$ cat config.mk
export PLATFORM = ihp-sg13g2
export DESIGN_NAME = timestamp_capture
export DESIGN_NICKNAME = d
export VERILOG_FILES = /design/src/rtl/ts_pkg.sv /design/src/rtl/ts_capture_chan.sv /design/src/rtl/timestamp_capture.sv
export SDC_FILE = /design/constraint.sdc
export NUM_CORES = 1
export LEC_CHECK = 0
export BUFFER_PORTS_ARGS = -buffer_cell sg13g2_buf_4
export CAP_MARGIN = 20
export CORE_MARGIN = 20
export CORE_UTILIZATION = 50
export DETAILED_ROUTE_END_ITERATION = 12
export PLACE_DENSITY_LB_ADDON = 0.2
export SYNTH_ARGS = -nofsm -noshare
export SYNTH_HDL_FRONTEND = slang
export SYNTH_SLANG_ARGS = --single-unit
$ cat constraint.sdc
create_clock -name clk -period 1.5 [get_ports clk]
set_input_delay 0.225 -clock clk [delete_from_list [all_inputs] [get_ports clk]]
set_output_delay 0.225 -clock clk [all_outputs]
set_load 0.01 [all_outputs]
$ cat src/rtl/ts_pkg.sv
// ts_pkg
//   Shared constants and helpers for the timestamp_capture block.
//   - TS_WIDTH_DEF / DIV_WIDTH_DEF: default counter and divider widths.
//   - DIV_1US_125MHZ: divider giving a 1 us timestamp step at 125 MHz.
//   - sat_div(): clamps a divider value to a minimum of 1, so a divider
//     of 0 behaves like 1 (increment every enabled cycle).
package ts_pkg;

  localparam int TS_WIDTH_DEF   = 24;
  localparam int DIV_WIDTH_DEF  = 8;
  localparam int DIV_1US_125MHZ = 125;

  // max(x, 1); callers truncate the result back to their divider width.
  function automatic logic [31:0] sat_div(input logic [31:0] x);
    return (x == 32'd0) ? 32'd1 : x;
  endfunction

endpackage

$ cat src/rtl/ts_capture_chan.sv
// ts_capture_chan
//   One capture channel: a single holding register that latches the
//   current timestamp on an event and is drained over valid/ready.
//   If the register is still full and not being drained when a new event
//   arrives, the old value is kept and a sticky overrun flag is raised.
// Ports:
//   clk, rst_n     clock, synchronous active-low reset
//   cap_event      capture strobe (level, sampled every cycle)
//   cap_ready      consumer accepts cap_data when cap_valid is high
//   overrun_clr    clears the sticky overrun flag
//   timestamp      timestamp value visible this cycle
//   cap_valid      holding register full
//   cap_data       held timestamp
//   cap_overrun    sticky: an event was dropped because the register was full
module ts_capture_chan #(
  parameter int TS_WIDTH = 24
) (
  input  logic                clk,
  input  logic                rst_n,
  input  logic                cap_event,
  input  logic                cap_ready,
  input  logic                overrun_clr,
  input  logic [TS_WIDTH-1:0] timestamp,
  output logic                cap_valid,
  output logic [TS_WIDTH-1:0] cap_data,
  output logic                cap_overrun
);

  logic                valid_reg;
  logic [TS_WIDTH-1:0] data_reg;
  logic                overrun_reg;

  logic pop;
  logic accept;
  logic drop;

  // A pop in the same cycle frees the register, so an event can reload it
  // without a bubble in valid.
  assign pop    = valid_reg & cap_ready;
  assign accept = cap_event & (~valid_reg | pop);
  assign drop   = cap_event & valid_reg & ~cap_ready;

  always_ff @(posedge clk) begin
    if (!rst_n) begin
      valid_reg   <= 1'b0;
      data_reg    <= '0;
      overrun_reg <= 1'b0;
    end else begin
      if (accept) begin
        data_reg  <= timestamp;
        valid_reg <= 1'b1;
      end else if (pop) begin
        valid_reg <= 1'b0;
      end

      // A new overrun wins over a clear arriving in the same cycle.
      if (drop) begin
        overrun_reg <= 1'b1;
      end else if (overrun_clr) begin
        overrun_reg <= 1'b0;
      end
    end
  end

  assign cap_valid   = valid_reg;
  assign cap_data    = data_reg;
  assign cap_overrun = overrun_reg;

endmodule

$ cat src/rtl/timestamp_capture.sv
// timestamp_capture
//   Free-running timestamp counter with a programmable tick divider,
//   software load, enable/freeze and CH_NUM event capture channels.
// Ports:
//   clk, rst_n     clock, synchronous active-low reset
//   enable         1 = prescaler/timestamp advance, 0 = freeze
//   div_cfg        cycles per timestamp increment (0 treated as 1); picked
//                  up at the next period boundary or on a load
//   load_valid     strobe: timestamp <= load_value, prescaler restarts
//   load_value     value to load
//   timestamp      current timestamp
//   tick           high in the cycle timestamp shows an incremented value
//   wrap           high in the cycle timestamp shows 0 after all-ones
//   cap_event      per-channel capture strobe
//   cap_valid      per-channel holding register full
//   cap_ready      per-channel consumer ready
//   cap_data       captured timestamps, channel 0 in the LSBs
//   cap_overrun    per-channel sticky overrun flag
//   overrun_clr    clears all overrun flags
module timestamp_capture
  import ts_pkg::*;
#(
  parameter int TS_WIDTH    = TS_WIDTH_DEF,
  parameter int DIV_WIDTH   = DIV_WIDTH_DEF,
  parameter int DEFAULT_DIV = DIV_1US_125MHZ,
  parameter int CH_NUM      = 2
) (
  input  logic                       clk,
  input  logic                       rst_n,
  input  logic                       enable,
  input  logic [DIV_WIDTH-1:0]       div_cfg,
  input  logic                       load_valid,
  input  logic [TS_WIDTH-1:0]        load_value,
  output logic [TS_WIDTH-1:0]        timestamp,
  output logic                       tick,
  output logic                       wrap,
  input  logic [CH_NUM-1:0]          cap_event,
  output logic [CH_NUM-1:0]          cap_valid,
  input  logic [CH_NUM-1:0]          cap_ready,
  output logic [CH_NUM*TS_WIDTH-1:0] cap_data,
  output logic [CH_NUM-1:0]          cap_overrun,
  input  logic                       overrun_clr
);

  localparam logic [DIV_WIDTH-1:0] DIV_RESET = DIV_WIDTH'(sat_div(32'(DEFAULT_DIV)));
  localparam logic [TS_WIDTH-1:0]  TS_MAX    = '1;

  logic [DIV_WIDTH-1:0] prescaler_reg;
  logic [DIV_WIDTH-1:0] div_q_reg;
  logic [TS_WIDTH-1:0]  ts_reg;
  logic                 tick_reg;
  logic                 wrap_reg;

  logic [DIV_WIDTH-1:0] div_sat;
  logic                 terminal;

  assign div_sat  = DIV_WIDTH'(sat_div(32'(div_cfg)));
  // div_q_reg is never 0, so div_q_reg-1 cannot underflow.
  assign terminal = (prescaler_reg == (div_q_reg - DIV_WIDTH'(1)));

  always_ff @(posedge clk) begin
    if (!rst_n) begin
      prescaler_reg <= '0;
      div_q_reg     <= DIV_RESET;
      ts_reg        <= '0;
      tick_reg      <= 1'b0;
      wrap_reg      <= 1'b0;
    end else begin
      tick_reg <= 1'b0;
      wrap_reg <= 1'b0;
      if (load_valid) begin
        // Load discards any terminal-count increment in the same cycle.
        ts_reg        <= load_value;
        prescaler_reg <= '0;
        div_q_reg     <= div_sat;
      end else if (enable) begin
        if (terminal) begin
          prescaler_reg <= '0;
          ts_reg        <= ts_reg + TS_WIDTH'(1);
          // New divider only takes effect at a period boundary.
          div_q_reg     <= div_sat;
          tick_reg      <= 1'b1;
          wrap_reg      <= (ts_reg == TS_MAX);
        end else begin
          prescaler_reg <= prescaler_reg + DIV_WIDTH'(1);
        end
      end
    end
  end

  assign timestamp = ts_reg;
  assign tick      = tick_reg;
  assign wrap      = wrap_reg;

  // Channels sample the registered timestamp, so an event coinciding with
  // a load or increment captures the pre-update value.
  genvar gi;
  generate
    for (gi = 0; gi < CH_NUM; gi++) begin : g_chan
      ts_capture_chan #(
        .TS_WIDTH(TS_WIDTH)
      ) u_chan (
        .clk        (clk),
        .rst_n      (rst_n),
        .cap_event  (cap_event[gi]),
        .cap_ready  (cap_ready[gi]),
        .overrun_clr(overrun_clr),
        .timestamp  (ts_reg),
        .cap_valid  (cap_valid[gi]),
        .cap_data   (cap_data[gi*TS_WIDTH +: TS_WIDTH]),
        .cap_overrun(cap_overrun[gi])
      );
    end
  endgenerate

endmodule

==> After elaboration in Yosys (flattened, before gate mapping) <==
Index checks and enable logic that the tools add are counted.
{ "word_totals": {"reg_bits": 94, "input_bits": 41, "output_inout_bits": 78, "elab_cells": 60} }
{ "op_classes": {"n_addsub": 3, "eq_ne": 2, "n_mux": 16, "bitwise_logic": 17, "n_reduce_logical": 11} }
{ "op_table": {"columns": ["op", "n"], "rows": [
  ["$mux W24", 3],
  ["$mux W8", 5],
  ["$add A24 B1 Y24 const B", 1],
  ["$eq A24 B24 Y1 const B", 1],
  ["$reduce_bool A2 Y1", 6],
  ["$add A8 B1 Y8 const B", 1],
  ["$and A1 B1 Y1", 8],
  ["$eq A8 B8 Y1", 1],
  ["$logic_not A8 Y1", 1],
  ["$mux W1", 8],
  ["$sub A8 B1 Y8 const B", 1],
  ["$not A1 Y1", 7],
  ["$reduce_or A4 Y1", 1],
  ["$reduce_or A3 Y1", 1],
  ["$or A1 B1 Y1", 2],
  ["$reduce_and A2 Y1", 1],
  ["$reduce_or A2 Y1", 1]
]} }

==> Logic depth before layout (Yosys ltp) <==
Gate-level depths: netlist (run 1).
{ "logic_depth": {"ltp_word": 5, "mapped_depth": 11, "ltp_nobuf": 7} }

==> Cells and area by module <==
From an unflattened synthesis (run 1), not the netlist that was laid out.
{ "hier_totals": {"hier_cells": 596, "hier_area_um2": 10060.5} }
{ "by_module_without_submodules": {"columns": ["mod", "n_inst", "cells_per_inst", "area_per_inst_um2", "seq_area_each_um2"], "rows": [
  ["timestamp_capture", 1, 366, 5285.1, 2057.5],
  ["ts_capture_chan", 2, 115, 2387.7, 1273.7]
]} }

==> Worst setup path after synthesis (run 1) <==
OpenSTA, ideal clock, no wires.
{ "synth_path": {"path_type": "reg-to-reg", "start": "register div_q_reg[0]", "end": "register ts_reg[18] (netlist: timestamp[18])", "t_arrival_ns": 1.442, "path_slack_ns": -0.063, "path_stages_with_launch": 12, "n_path_buf": 4, "period_less_slack_ns": 1.563, "cell_sequence": "dfrbpq_1 nor4_2 and2_1 buf_8 mux2_1 a221oi_1 buf_4 a21o_2 buf_8 buf_16 mux2_1 nand3_1"} }
{ "synth_between": {"elab_chain_len": 4} }
{ "synth_rtl": {"columns": ["element", "line", "source"], "rows": [
  ["start: declaration", "timestamp_capture.sv:49", "logic [DIV_WIDTH-1:0] div_q_reg;"],
  ["start signal: assignment", "timestamp_capture.sv:75", "div_q_reg <= div_sat;"],
  ["start signal: assignment", "timestamp_capture.sv:81", "div_q_reg <= div_sat;"],
  ["$sub A8 B1 Y8", "timestamp_capture.sv:59", "assign terminal = (prescaler_reg == (div_q_reg - DIV_WIDTH'(1)));"],
  ["$eq A8 B8 Y1", "timestamp_capture.sv:59", null],
  ["$reduce_bool A2 Y1 (no line)", null, null],
  ["$reduce_and A2 Y1 (no line)", null, null],
  ["end signal: assignment", "timestamp_capture.sv:73", "ts_reg <= load_value;"],
  ["end signal: assignment", "timestamp_capture.sv:79", "ts_reg <= ts_reg + TS_WIDTH'(1);"],
  ["end: declaration", "timestamp_capture.sv:50", "logic [TS_WIDTH-1:0] ts_reg;"]
]} }
No other way between the ends.
A chain may end at the register's enable or synchronous reset.

==> Worst setup path after layout (run 1) <==
{ "layout_path": {"start": "register div_q_reg[3]", "end": "register ts_reg[10] (netlist: timestamp[10])"} }
The elaborated chain is that of the path after synthesis.

==> metrics, run 1 <==
syn_area_per_cell=17.5 um^2; share of layout cells above drive strength 1=23.1%; minimum clock period after layout=1540 ps; Worst Hold Class=input pin to flop; fin cells=821; status=finished with violations; largest net degree at the start of global routing=17; DR WL Metal4=476 um; RSZ-0062 raised after global routing=yes; reg2reg path depth=9; DP HPWL=16.3 mm; Routed Metal2 length=10.7 mm; Fmax=649 MHz; clock network latency to the later pin of the worst-skew pair=340 ps; worst slew pin tran=383 ps; R2R setup slack=-40 ps; Setup CP Type=flop to flop; RR Startpoint=div_q_reg[3]$_SDFFE_PN1P_; leakage=433 nW; Seq/Total Area, Yosys=48.7%; largest area contributor in the netlist=dfrbpq_1; Syn Inst Count=541; Die Y=178 um; initial antenna violation count=0; Iter 0 DRT Violations=243; CP Max Fanout=8; max-cap violation count=0; Yosys cell types=39; Setup TNS=-333 ps; via count=4,472; VDD IR max=5.26 mV; Cell Area, Synth=9460 um^2; clock root cell=buf_4; clk buf depth=2; crit-path max cell delay=190 ps; Finish-stage setup viols=18; CP Buf/Inv Count=2; Num Clock Sinks=94; hold path depth=3; max FFs per register=48; vias per cell=5.45; startpoint types=flop; Diodes inserted=0; worst-case clock skew=12.0 ps; slack of the critical path=-40.8 ps; Metal3 routed WL=9.21 mm; htree depth=4; Die ar.=31,500 um^2; final hold violations=0; RR Endpoint=timestamp[10]$_SDFFE_PN0P_; gpl congestion=0.549; DRT Pass-1 Iters=4; vias in the first global route=4,777; pre-CTS setup slack=-101 ps; Area Growth Syn to Fin=33.5%; wire per inst=24.9 um; Min Hold Slack=85.9 ps; total CTS buffers=17; Hold Path Origin=load_value[23]; number of port buffers=118; placed insts=777; worst hold endpoint=timestamp[23]$_SDFFE_PN0P_; max-slew violation count=0; Core Rows=35; CP max-delay cell=dfrbpq_2; Clock transition at path regs=40 ps; Crit path required time=1690 ps; core footprint=18,200 um^2; critical path arrival=1730 ps; PwrDens=457 nW/um^2; delay-heaviest family, CP=simple AND/OR/NAND/NOR gates; antenna-violating nets left=0; Main synth FF type=dfrbpq_1; Synth area leaders=dfrbpq_1 49%, mux2_1 11%, and2_1 4.9%; Overall Power=5.77 mW; FF+latch count, synth=94; initial core utilization=52.1%; fill count=861; total routed wirelength=20.4 mm; max-fanout violation count=1; worst path cell trace=nor4_2 > and2_2 > mux2_1 > a221oi_1 > buf_2 > a21o_2 > buf_8 > or2_2 > nand4_1; GRT overflow=0; GRT Util Overall=8.89%; chip width=178 um; period utilization=103%; # DRC=0; final net count=849; failing checks=max-fanout violations, negative setup slack; Setup crit end kind=flop; share of the synthesized area in the top cell type=48.7%; CTS tree=done; Synth warnings=1; first-pass GRT wire length=32.0 mm; slew margin rel.=84.7%; n_taps=0; IO Pins=119
worst reg2reg max path: cells and delay by family, from the launching register on:
family / cells / stage delay, ps
AND/OR/NAND/NOR: 4 / 500
AO/OA/AOI/OAI: 2 / 300
buffers and inverters: 2 / 240
flip-flops: 1 / 190
multiplexers: 1 / 170
report_power, final:
group | total [mW] | internal, mW | switching, mW
sequential | 3.58 | 3.52 | 0.0591
clock | 1.57 | 0.906 | 0.659
combinational | 0.625 | 0.327 | 0.298
routing by layer:
layer,share of wire [%],track usage [%]
Metal3,45,14.4
Metal2,53,21.7
Metal4,2.3,0.362
Metal5,0,0
cells in the final DEF, fill, tap and decap left out, types with 3 or more instances in the layout:
cell type / instances
xor2_1: 5
dfrbpq_1: 90
buf_8: 22
nor2_2: 6
nand4_1: 14
nand3_1: 44
buf_4: 120
nor4_1: 3
mux2_2: 3
buf_2: 14
nand2b_1: 10
xnor2_1: 8
buf_1: 78
mux2_1: 56
dfrbpq_2: 4
nor4_2: 3
nor3_2: 8
and2_1: 50
and4_1: 11
nor2b_1: 10
nor3_1: 20
inv_1: 17
nand2_1: 10
a21oi_1: 19
and3_1: 5
o21ai_1: 17
nor2_1: 43
or2_1: 11
or4_1: 4
tiehi: 94
nand3b_1: 7
how the worst max path moves through the flow:
stage / startpoint / to / slack (ps) / cells after the start
after floorplan: div_q_reg[1]$_SDFFE_PN0P_ / timestamp[18]$_SDFFE_PN0P_ / -50 / 11
after global placement: div_q_reg[3]$_SDFFE_PN1P_ / timestamp[11]$_SDFFE_PN0P_ / -40 / 9
after detailed placement: div_q_reg[3]$_SDFFE_PN1P_ / div_q_reg[0]$_SDFFE_PN1P_ / -100 / 7
after CTS: div_q_reg[3]$_SDFFE_PN1P_ / timestamp[12]$_SDFFE_PN0P_ / -20 / 9
after global routing: div_q_reg[3]$_SDFFE_PN1P_ / timestamp[0]$_SDFFE_PN0P_ / -100 / 12
final: div_q_reg[3]$_SDFFE_PN1P_ / timestamp[10]$_SDFFE_PN0P_ / -40 / 9
synth_stat cells, drive strengths merged (10+ instances only):
| cell | instances |
|---|---|
| a21oi | 21 |
| and2 | 51 |
| and4 | 11 |
| buf | 47 |
| dfrbpq | 94 |
| inv | 16 |
| mux2 | 59 |
| nand2 | 12 |
| nand2b | 11 |
| nand3 | 44 |
| nand4 | 14 |
| nor2 | 49 |
| nor2b | 10 |
| nor3 | 28 |
| o21ai | 17 |
| or2 | 12 |
timing repair:
item	CTS	global route
hold buffers	0	0
resized for setup	7	27
endpoints found under the setup margin	37	39
setup buffers	6	7
pin swaps	14	17
per-stage QoR:
step / cell area (um^2) / utilization [%]
after detailed placement: 11900 / 65.3
after global placement: 11900 / 65.3
final: 12600 / 69.6
after CTS: 12500 / 68.6
after global routing: 12600 / 69.6
after floorplan: 10100 / -
cell families (layout without fill, tap and decap cells):
| group | after synthesis | in the layout | synth area share, % |
|---|---|---|---|
| XOR/XNOR | 13 | 13 | 1.99 |
| AND/OR/NAND/NOR | 265 | 265 | 26.5 |
| multiplexers | 59 | 59 | 11.3 |
| flip-flops | 94 | 94 | 48.7 |
| buffers and inverters | 65 | 252 | 6.90 |
| other | 1 | 94 | 0.0767 |
| AO/OA/AOI/OAI | 44 | 44 | 4.56 |
area by class of cell:
type	count	area (um^2)	area share, %
Sequential cell	94	4610	36.5
Tie cell	94	682	5.40
Multi-Input combinational cell	381	4280	33.9
Clock inverter	2	10.9	0.0862
Clock buffer	30	486	3.85
Inverter	16	88.9	0.704
Timing Repair Buffer	204	2470	19.5
(Power assumes the default switching activity.)
==> inputs of run 2 (changes only) <==
Settings changed: ABC_AREA from default to 1, CTS_BUF_LIST from default to sg13g2_buf_8.
==> metrics, run 2 <==
CP Max Fanout=5 (was 8); combinational share of power=11.3% (was 10.8%); delay-heaviest family, CP=simple AND/OR/NAND/NOR gates (unchanged); max FFs per register=48 (unchanged); Area Growth Syn to Fin=42.6% (was 33.5%); final hold violations=0 (unchanged); Crit path required time=1610 ps (was 1690 ps); critical path arrival=1800 ps (was 1730 ps); Seq/Total Area, Yosys=53.7% (was 48.7%); Fmax=589 MHz (was 649 MHz); period utilization=113% (was 103%); first-pass GRT wire length=29.7 mm (was 32.0 mm); Syn Inst Count=556 (was 541); n_taps=0 (unchanged); CTS Hold Bufs=0 (unchanged); Synth area leaders=dfrbpq_1 54%, a21oi_1 9.7%, o21ai_1 9.3% (was dfrbpq_1 49%, mux2_1 11%, and2_1 4.9%); VDD IR max=7.63 mV (was 5.26 mV); max-slew violation count=0 (unchanged); crit-path max cell delay=190 ps (about the same); Die ar.=29,200 um^2 (was 31,500 um^2); FF+latch count, synth=94 (unchanged); wire per inst=22.9 um (was 24.9 um); CP Buf/Inv Count=1 (was 2); worst path cell trace=nand2_2 > nor3_2 > nand4_1 > buf_2 > nor3_2 > nand3_1 > nor3_2 > nand3_1 > nor3_2 > nand2_1 > nand2_1 > nand3_1 > a21oi_2 (was nor4_2 > and2_2 > mux2_1 > a221oi_1 > buf_2 > a21o_2 > buf_8 > or2_2 > nand4_1); share of layout cells above drive strength 1=24.8% (was 23.1%); syn_area_per_cell=15.4 um^2 (was 17.5 um^2); # DRC=0 (unchanged); fill count=709 (was 861); Reg area=4610 um^2 (about the same); number of port buffers=118 (unchanged); RSZ-0062 raised after global routing=yes (unchanged); CTS tree=done (unchanged); max-fanout violation count=1 (unchanged); max-cap violation count=0 (unchanged); design internal power=4.73 mW (was 4.75 mW); Diodes inserted=0 (unchanged); clk buf depth=2 (unchanged); Clock transition at path regs=30 ps (was 40 ps); Yosys cell types=26 (was 39); GRT overflow=0 (unchanged); htree depth=4 (unchanged); Commonest cells post-synth=94 x dfrbpq_1, 93 x inv_1, 92 x a21oi_1 (was 94 x dfrbpq_1, 57 x mux2_1, 51 x and2_1); core footprint=16,300 um^2 (was 18,200 um^2); largest area contributor in the netlist=dfrbpq_1 (unchanged); share of the synthesized area in the top cell type=53.7% (was 48.7%); initial antenna violation count=0 (unchanged); total routed wirelength=19.7 mm (was 20.4 mm); startpoint types=flop (unchanged); via count=4,553 (was 4,472); Setup CP Type=flop to flop (unchanged); final net count=888 (was 849); chip width=171 um (was 178 um); leakage=350 nW (was 433 nW); initial core utilization=52.6% (was 52.1%); Num Clock Sinks=94 (unchanged); vias per cell=5.29 (was 5.45); Overall Power=5.80 mW (was 5.77 mW); Top cell by count, worst path=nor3_2; Synth warnings=1 (unchanged); largest net degree at the start of global routing=17 (unchanged); Main synth FF type=dfrbpq_1 (unchanged); Clk pwr share=26.2% (was 27.1%); minimum clock period after layout=1700 ps (was 1540 ps); failing checks=max-fanout violations, negative setup slack (unchanged); GRT Util Overall=8.98% (was 8.89%); area occupied by multi-input gates=3180 um^2 (was 4280 um^2); slew margin rel.=88.0% (was 84.7%); most numerous cell in the Yosys netlist=dfrbpq_1 (unchanged); commonest cells after routing, fill and taps aside=122 x buf_4, 100 x inv_1, 94 x tiehi (was 120 x buf_4, 94 x tiehi, 90 x dfrbpq_1); slack of the critical path=-197 ps (was -40.8 ps); DRT Pass-1 Iters=4 (unchanged); Die Y=171 um (was 178 um); PwrDens=475 nW/um^2 (was 457 nW/um^2); Iter 0 DRT Violations=323 (was 243); worst-case clock skew=8.21 ps (was 12.0 ps); total CTS buffers=17 (unchanged); Flop pwr share=62.5% (was 62.0%); DP HPWL=14.9 mm (was 16.3 mm); IO Pins=119 (unchanged); antenna-violating nets left=0 (unchanged); vias in the first global route=4,508 (was 4,777); Setup crit end kind=flop (unchanged); Worst Hold Class=input pin to flop (unchanged); Finish-stage setup viols=16 (was 18); dpl cell area=11,200 um^2 (was 11,900 um^2); Net Sw Frac=18.4% (was 17.6%); commonest non-fill, non-tap cell in the layout=buf_4 (unchanged); gpl congestion=0.515 (was 0.549); clock network latency to the later pin of the worst-skew pair=230 ps (was 340 ps); clock root cell=buf_8 (was buf_4); status=finished with violations (unchanged); CP max-delay cell=dfrbpq_2 (unchanged); fin area=12,200 um^2 (was 12,600 um^2); Cell Area, Synth=8570 um^2 (was 9460 um^2); Psw=1.07 mW (was 1.02 mW); Core Rows=33 (was 35); worst slew pin tran=301 ps (was 383 ps)
## run 2: stage by stage
stage | worst slack, ps | std cells | setup TNS (ps) | hold slack, ps | util (%)
floorplan | -209 | 649 | -1010 | 279 | -
global placement | -41.6 | 804 | -115 | 278 | 68.8
detailed placement | -79.3 | 804 | -1270 | 282 | 68.8
CTS | -79.8 | 857 | -674 | 172 | 73.2
global route | -319 | 860 | -5850 | 163 | 75.1
finish | -197 | 860 | -1630 | 175 | 75.1
## run 2: per-layer routing
| metal | global-route usage (%) | wire [um] |
|---|---|---|
| Metal2 | 24.2 | 10700 |
| Metal3 | 12.8 | 7970 |
| Metal4 | 0.362 | 1000 |
| Metal5 | 0 | 36 |
## run 2: worst reg2reg max path: cells and delay by family (launching register included)
family | cells | stage delay, ps
buf+inv | 1 | 110
compound gates | 1 | 70
flops | 1 | 190
simple gates | 11 | 1180
## run 2: area by class of cell
cell class	instances	area share [%]
clock buffer	17	3.28
clock inverter	15	0.668
inverter	93	4.26
timing repair buffer	221	22.4
multi-input combinational	326	26.1
sequential	94	37.7
tie	94	5.58
## run 2: repair_timing
action                     CTS  global route
setup endpoints to repair   34            42
setup buffers               22            10
gates resized for setup     19            46
pin swaps                    5             6
## run 2: kinds of logic (layout without fill, tap and decap cells)
family | Yosys count | in the layout | share of synthesized area [%]
compound gates | 192 | 192 | 20.9
flops | 94 | 94 | 53.7
simple gates | 117 | 117 | 11.8
buf+inv | 135 | 346 | 10.7
other cells | 1 | 94 | 0.0847
xor+xnor | 17 | 17 | 2.88
## run 2: power by group through the flow
stage	clock, mW	sequential, mW	combinational, mW
final	1.52	3.63	0.653
after global routing	1.64	3.64	0.719
after CTS	1.55	3.62	0.615
after detailed placement	0	3.66	0.607
after global placement	0	3.65	0.593
after floorplan	0	3.67	0.271
## run 2: final timing paths
path,slack [ps],cells past startpoint,from,end
max,-200,13,timestamp[1]$_SDFFE_PN0P_,timestamp[23]$_SDFFE_PN0P_
min,180,3,load_value[21],timestamp[21]$_SDFFE_PN0P_
max reg2reg,-200,13,timestamp[1]$_SDFFE_PN0P_,timestamp[23]$_SDFFE_PN0P_
min reg2reg,290,2,g_chan[0].u_chan.cap_data[9]$_SDFFE_PN0P_,g_chan[0].u_chan.cap_data[9]$_SDFFE_PN0P_
==> inputs of run 3 (changes only) <==
Settings changed: RECOVER_POWER from default to 25.
==> metrics, run 3 (synthesized netlist as in run 2, its figures left out) <==
status=finished with violations (unchanged); failing checks=max-fanout violations, negative setup slack (unchanged); reg2reg path depth=13 (unchanged); Iter 0 DRT Violations=352 (was 323); max-fanout violation count=1 (unchanged); PwrDens=477 nW/um^2 (was 475 nW/um^2); Diodes inserted=0 (unchanged); CTS tree=done (unchanged); vias per cell=5.31 (was 5.29); Num Clock Sinks=94 (unchanged); Die Y=171 um (unchanged); chip width=171 um (unchanged); final net count=888 (unchanged); initial antenna violation count=0 (unchanged); Min Hold Slack=175 ps (about the same); share of layout cells above drive strength 1=21.5% (was 24.8%); antenna-violating nets left=0 (unchanged); RR Endpoint=timestamp[23]$_SDFFE_PN0P_ (unchanged); GRT overflow=0 (unchanged); largest net degree at the start of global routing=17 (unchanged); Setup CP Type=flop to flop (unchanged); core footprint=16,300 um^2 (unchanged); combinational share of power=11.0% (was 11.3%); fin cells=860 (unchanged); max-slew violation count=0 (unchanged); clock root cell=buf_8 (unchanged); Area Growth Syn to Fin=41.5% (was 42.6%); Setup crit end kind=flop (unchanged); total CTS buffers=17 (unchanged); initial core utilization=52.6% (unchanged); Net Sw Frac=18.5% (was 18.4%); Die ar.=29,200 um^2 (unchanged); Flop pwr share=62.7% (was 62.5%); first-pass GRT wire length=29.7 mm (unchanged); n_taps=0 (unchanged); fin area=12,100 um^2 (was 12,200 um^2); worst-case clock skew=4.37 ps (was 8.21 ps); minimum clock period after layout=1700 ps (about the same); slack of the critical path=-196 ps (was -197 ps); design internal power=4.71 mW (was 4.73 mW); Finish-stage setup viols=15 (was 16); gpl congestion=0.515 (unchanged); DP HPWL=14.9 mm (unchanged); period utilization=113% (about the same); dpl cell area=11,200 um^2 (unchanged); RSZ-0062 raised after global routing=yes (unchanged); slew margin rel.=86.9% (was 88.0%); fill count=721 (was 709); CP startpoint=timestamp[1]$_SDFFE_PN0P_ (unchanged); Crit path required time=1610 ps (about the same); clk buf depth=2 (unchanged); Overall Power=5.78 mW (was 5.80 mW); Metal3 routed WL=7.98 mm (was 7.97 mm); total routed wirelength=19.7 mm (about the same); number of port buffers=118 (unchanged); area occupied by multi-input gates=3180 um^2 (unchanged); R2R setup slack=-200 ps (about the same); commonest cells after routing, fill and taps aside=100 x inv_1, 94 x tiehi, 94 x buf_4 (was 122 x buf_4, 100 x inv_1, 94 x tiehi); IO Pins=119 (unchanged); commonest non-fill, non-tap cell in the layout=inv_1 (was buf_4); Clk pwr share=26.3% (was 26.2%); # DRC=0 (unchanged); VDD IR max=7.74 mV (was 7.63 mV); wire per inst=22.9 um (about the same); DR WL Metal4=874 um (was 1.00 mm); vias in the first global route=4,508 (unchanged); Psw=1.07 mW (about the same); Setup TNS=-1610 ps (was -1630 ps); Clock transition at path regs=30 ps (about the same); final hold violations=0 (unchanged); GRT Util Overall=8.98% (unchanged); RR Startpoint=timestamp[1]$_SDFFE_PN0P_ (unchanged); Reg area=4610 um^2 (unchanged); Fmax=590 MHz (was 589 MHz); placed insts=804 (unchanged); htree depth=4 (unchanged); clock network latency to the later pin of the worst-skew pair=230 ps (about the same); Worst Hold Class=input pin to flop (unchanged); pre-CTS setup slack=-79.3 ps (unchanged); max-cap violation count=0 (unchanged); startpoint types=flop (unchanged); DRT Pass-1 Iters=4 (unchanged); Core Rows=33 (unchanged); Layout Utilization=74.4% (was 75.1%); max FFs per register=48 (unchanged); Routed Metal2 length=10.8 mm (was 10.7 mm); worst slew pin tran=329 ps (was 301 ps); via count=4,566 (was 4,553); CP Capture Point=timestamp[23]$_SDFFE_PN0P_ (unchanged); critical path arrival=1800 ps (about the same); CP Max Fanout=5 (unchanged); leakage=350 nW (about the same)
==> run 3: changes by cell type in the layout (fill, tap and decap cells not counted), sizes merged <==
cell,change
buf,-14
dlygate4sd2,+14
==> run 3: worst min-delay path by stage <==
stage,depth (start not counted),start,to,slack [ps]
after detailed placement,2,g_chan[1].u_chan.cap_data[11]$_SDFFE_PN0P_,g_chan[1].u_chan.cap_data[11]$_SDFFE_PN0P_,280
after floorplan,2,g_chan[0].u_chan.cap_overrun$_SDFFE_PN0P_,g_chan[0].u_chan.cap_overrun$_SDFFE_PN0P_,280
after CTS,3,cap_event[1],g_chan[1].u_chan.cap_overrun$_SDFFE_PN0P_,170
final,3,load_value[21],timestamp[21]$_SDFFE_PN0P_,180
after global placement,2,g_chan[0].u_chan.cap_data[7]$_SDFFE_PN0P_,g_chan[0].u_chan.cap_data[7]$_SDFFE_PN0P_,280
after global routing,3,load_value[18],timestamp[18]$_SDFFE_PN0P_,160
==> run 3: area by class of cell <==
class | instances | share of cell area (%)
clock inverter | 15 | 0.674
timing repair buffer | 221 | 21.8
multi-input combinational | 326 | 26.3
sequential | 94 | 38.1
clock buffer | 17 | 3.31
tie | 94 | 5.63
inverter | 93 | 4.30
==> run 3: power by group through the flow <==
stage          sequential [mW]  clock (mW)  combinational, mW
6_report                  3.62        1.52              0.635
5_1_grt                   3.64        1.64              0.701
4_1_cts                   3.62        1.55              0.615
3_5_place_dp              3.66           0              0.607
3_3_place_gp              3.65           0              0.593
2_1_floorplan             3.67           0              0.271
==> run 3: layer usage <==
layer,part of all wire [%],up-vias,global-route usage (%)
Metal4,4.4,4,0.362
Metal2,55,2026,24.2
Metal3,41,139,12.8
Metal5,0.010,-,0
Metal1,-,2397,-
==> run 3: critical path: stages (launching register included) <==
cell and delay, ps:
dfrbpq_2 190, nand2_2 60, nor3_2 100, nand4_1 100, buf_2 110, nor3_2 100, nand3_1 180, nor3_2 120
nand3_1 140, nor3_2 170, nand2_1 80, nand2_1 40, nand3_1 90, a21oi_2 70
==> run 3: repair_timing <==
action / 4_1_cts / 5_1_grt
pin swaps: 5 / 6
setup buffers: 22 / 10
resized for setup: 19 / 46
hold buffers: 0 / 0
endpoints found under the setup margin: 34 / 42
cloned: 0 / 0
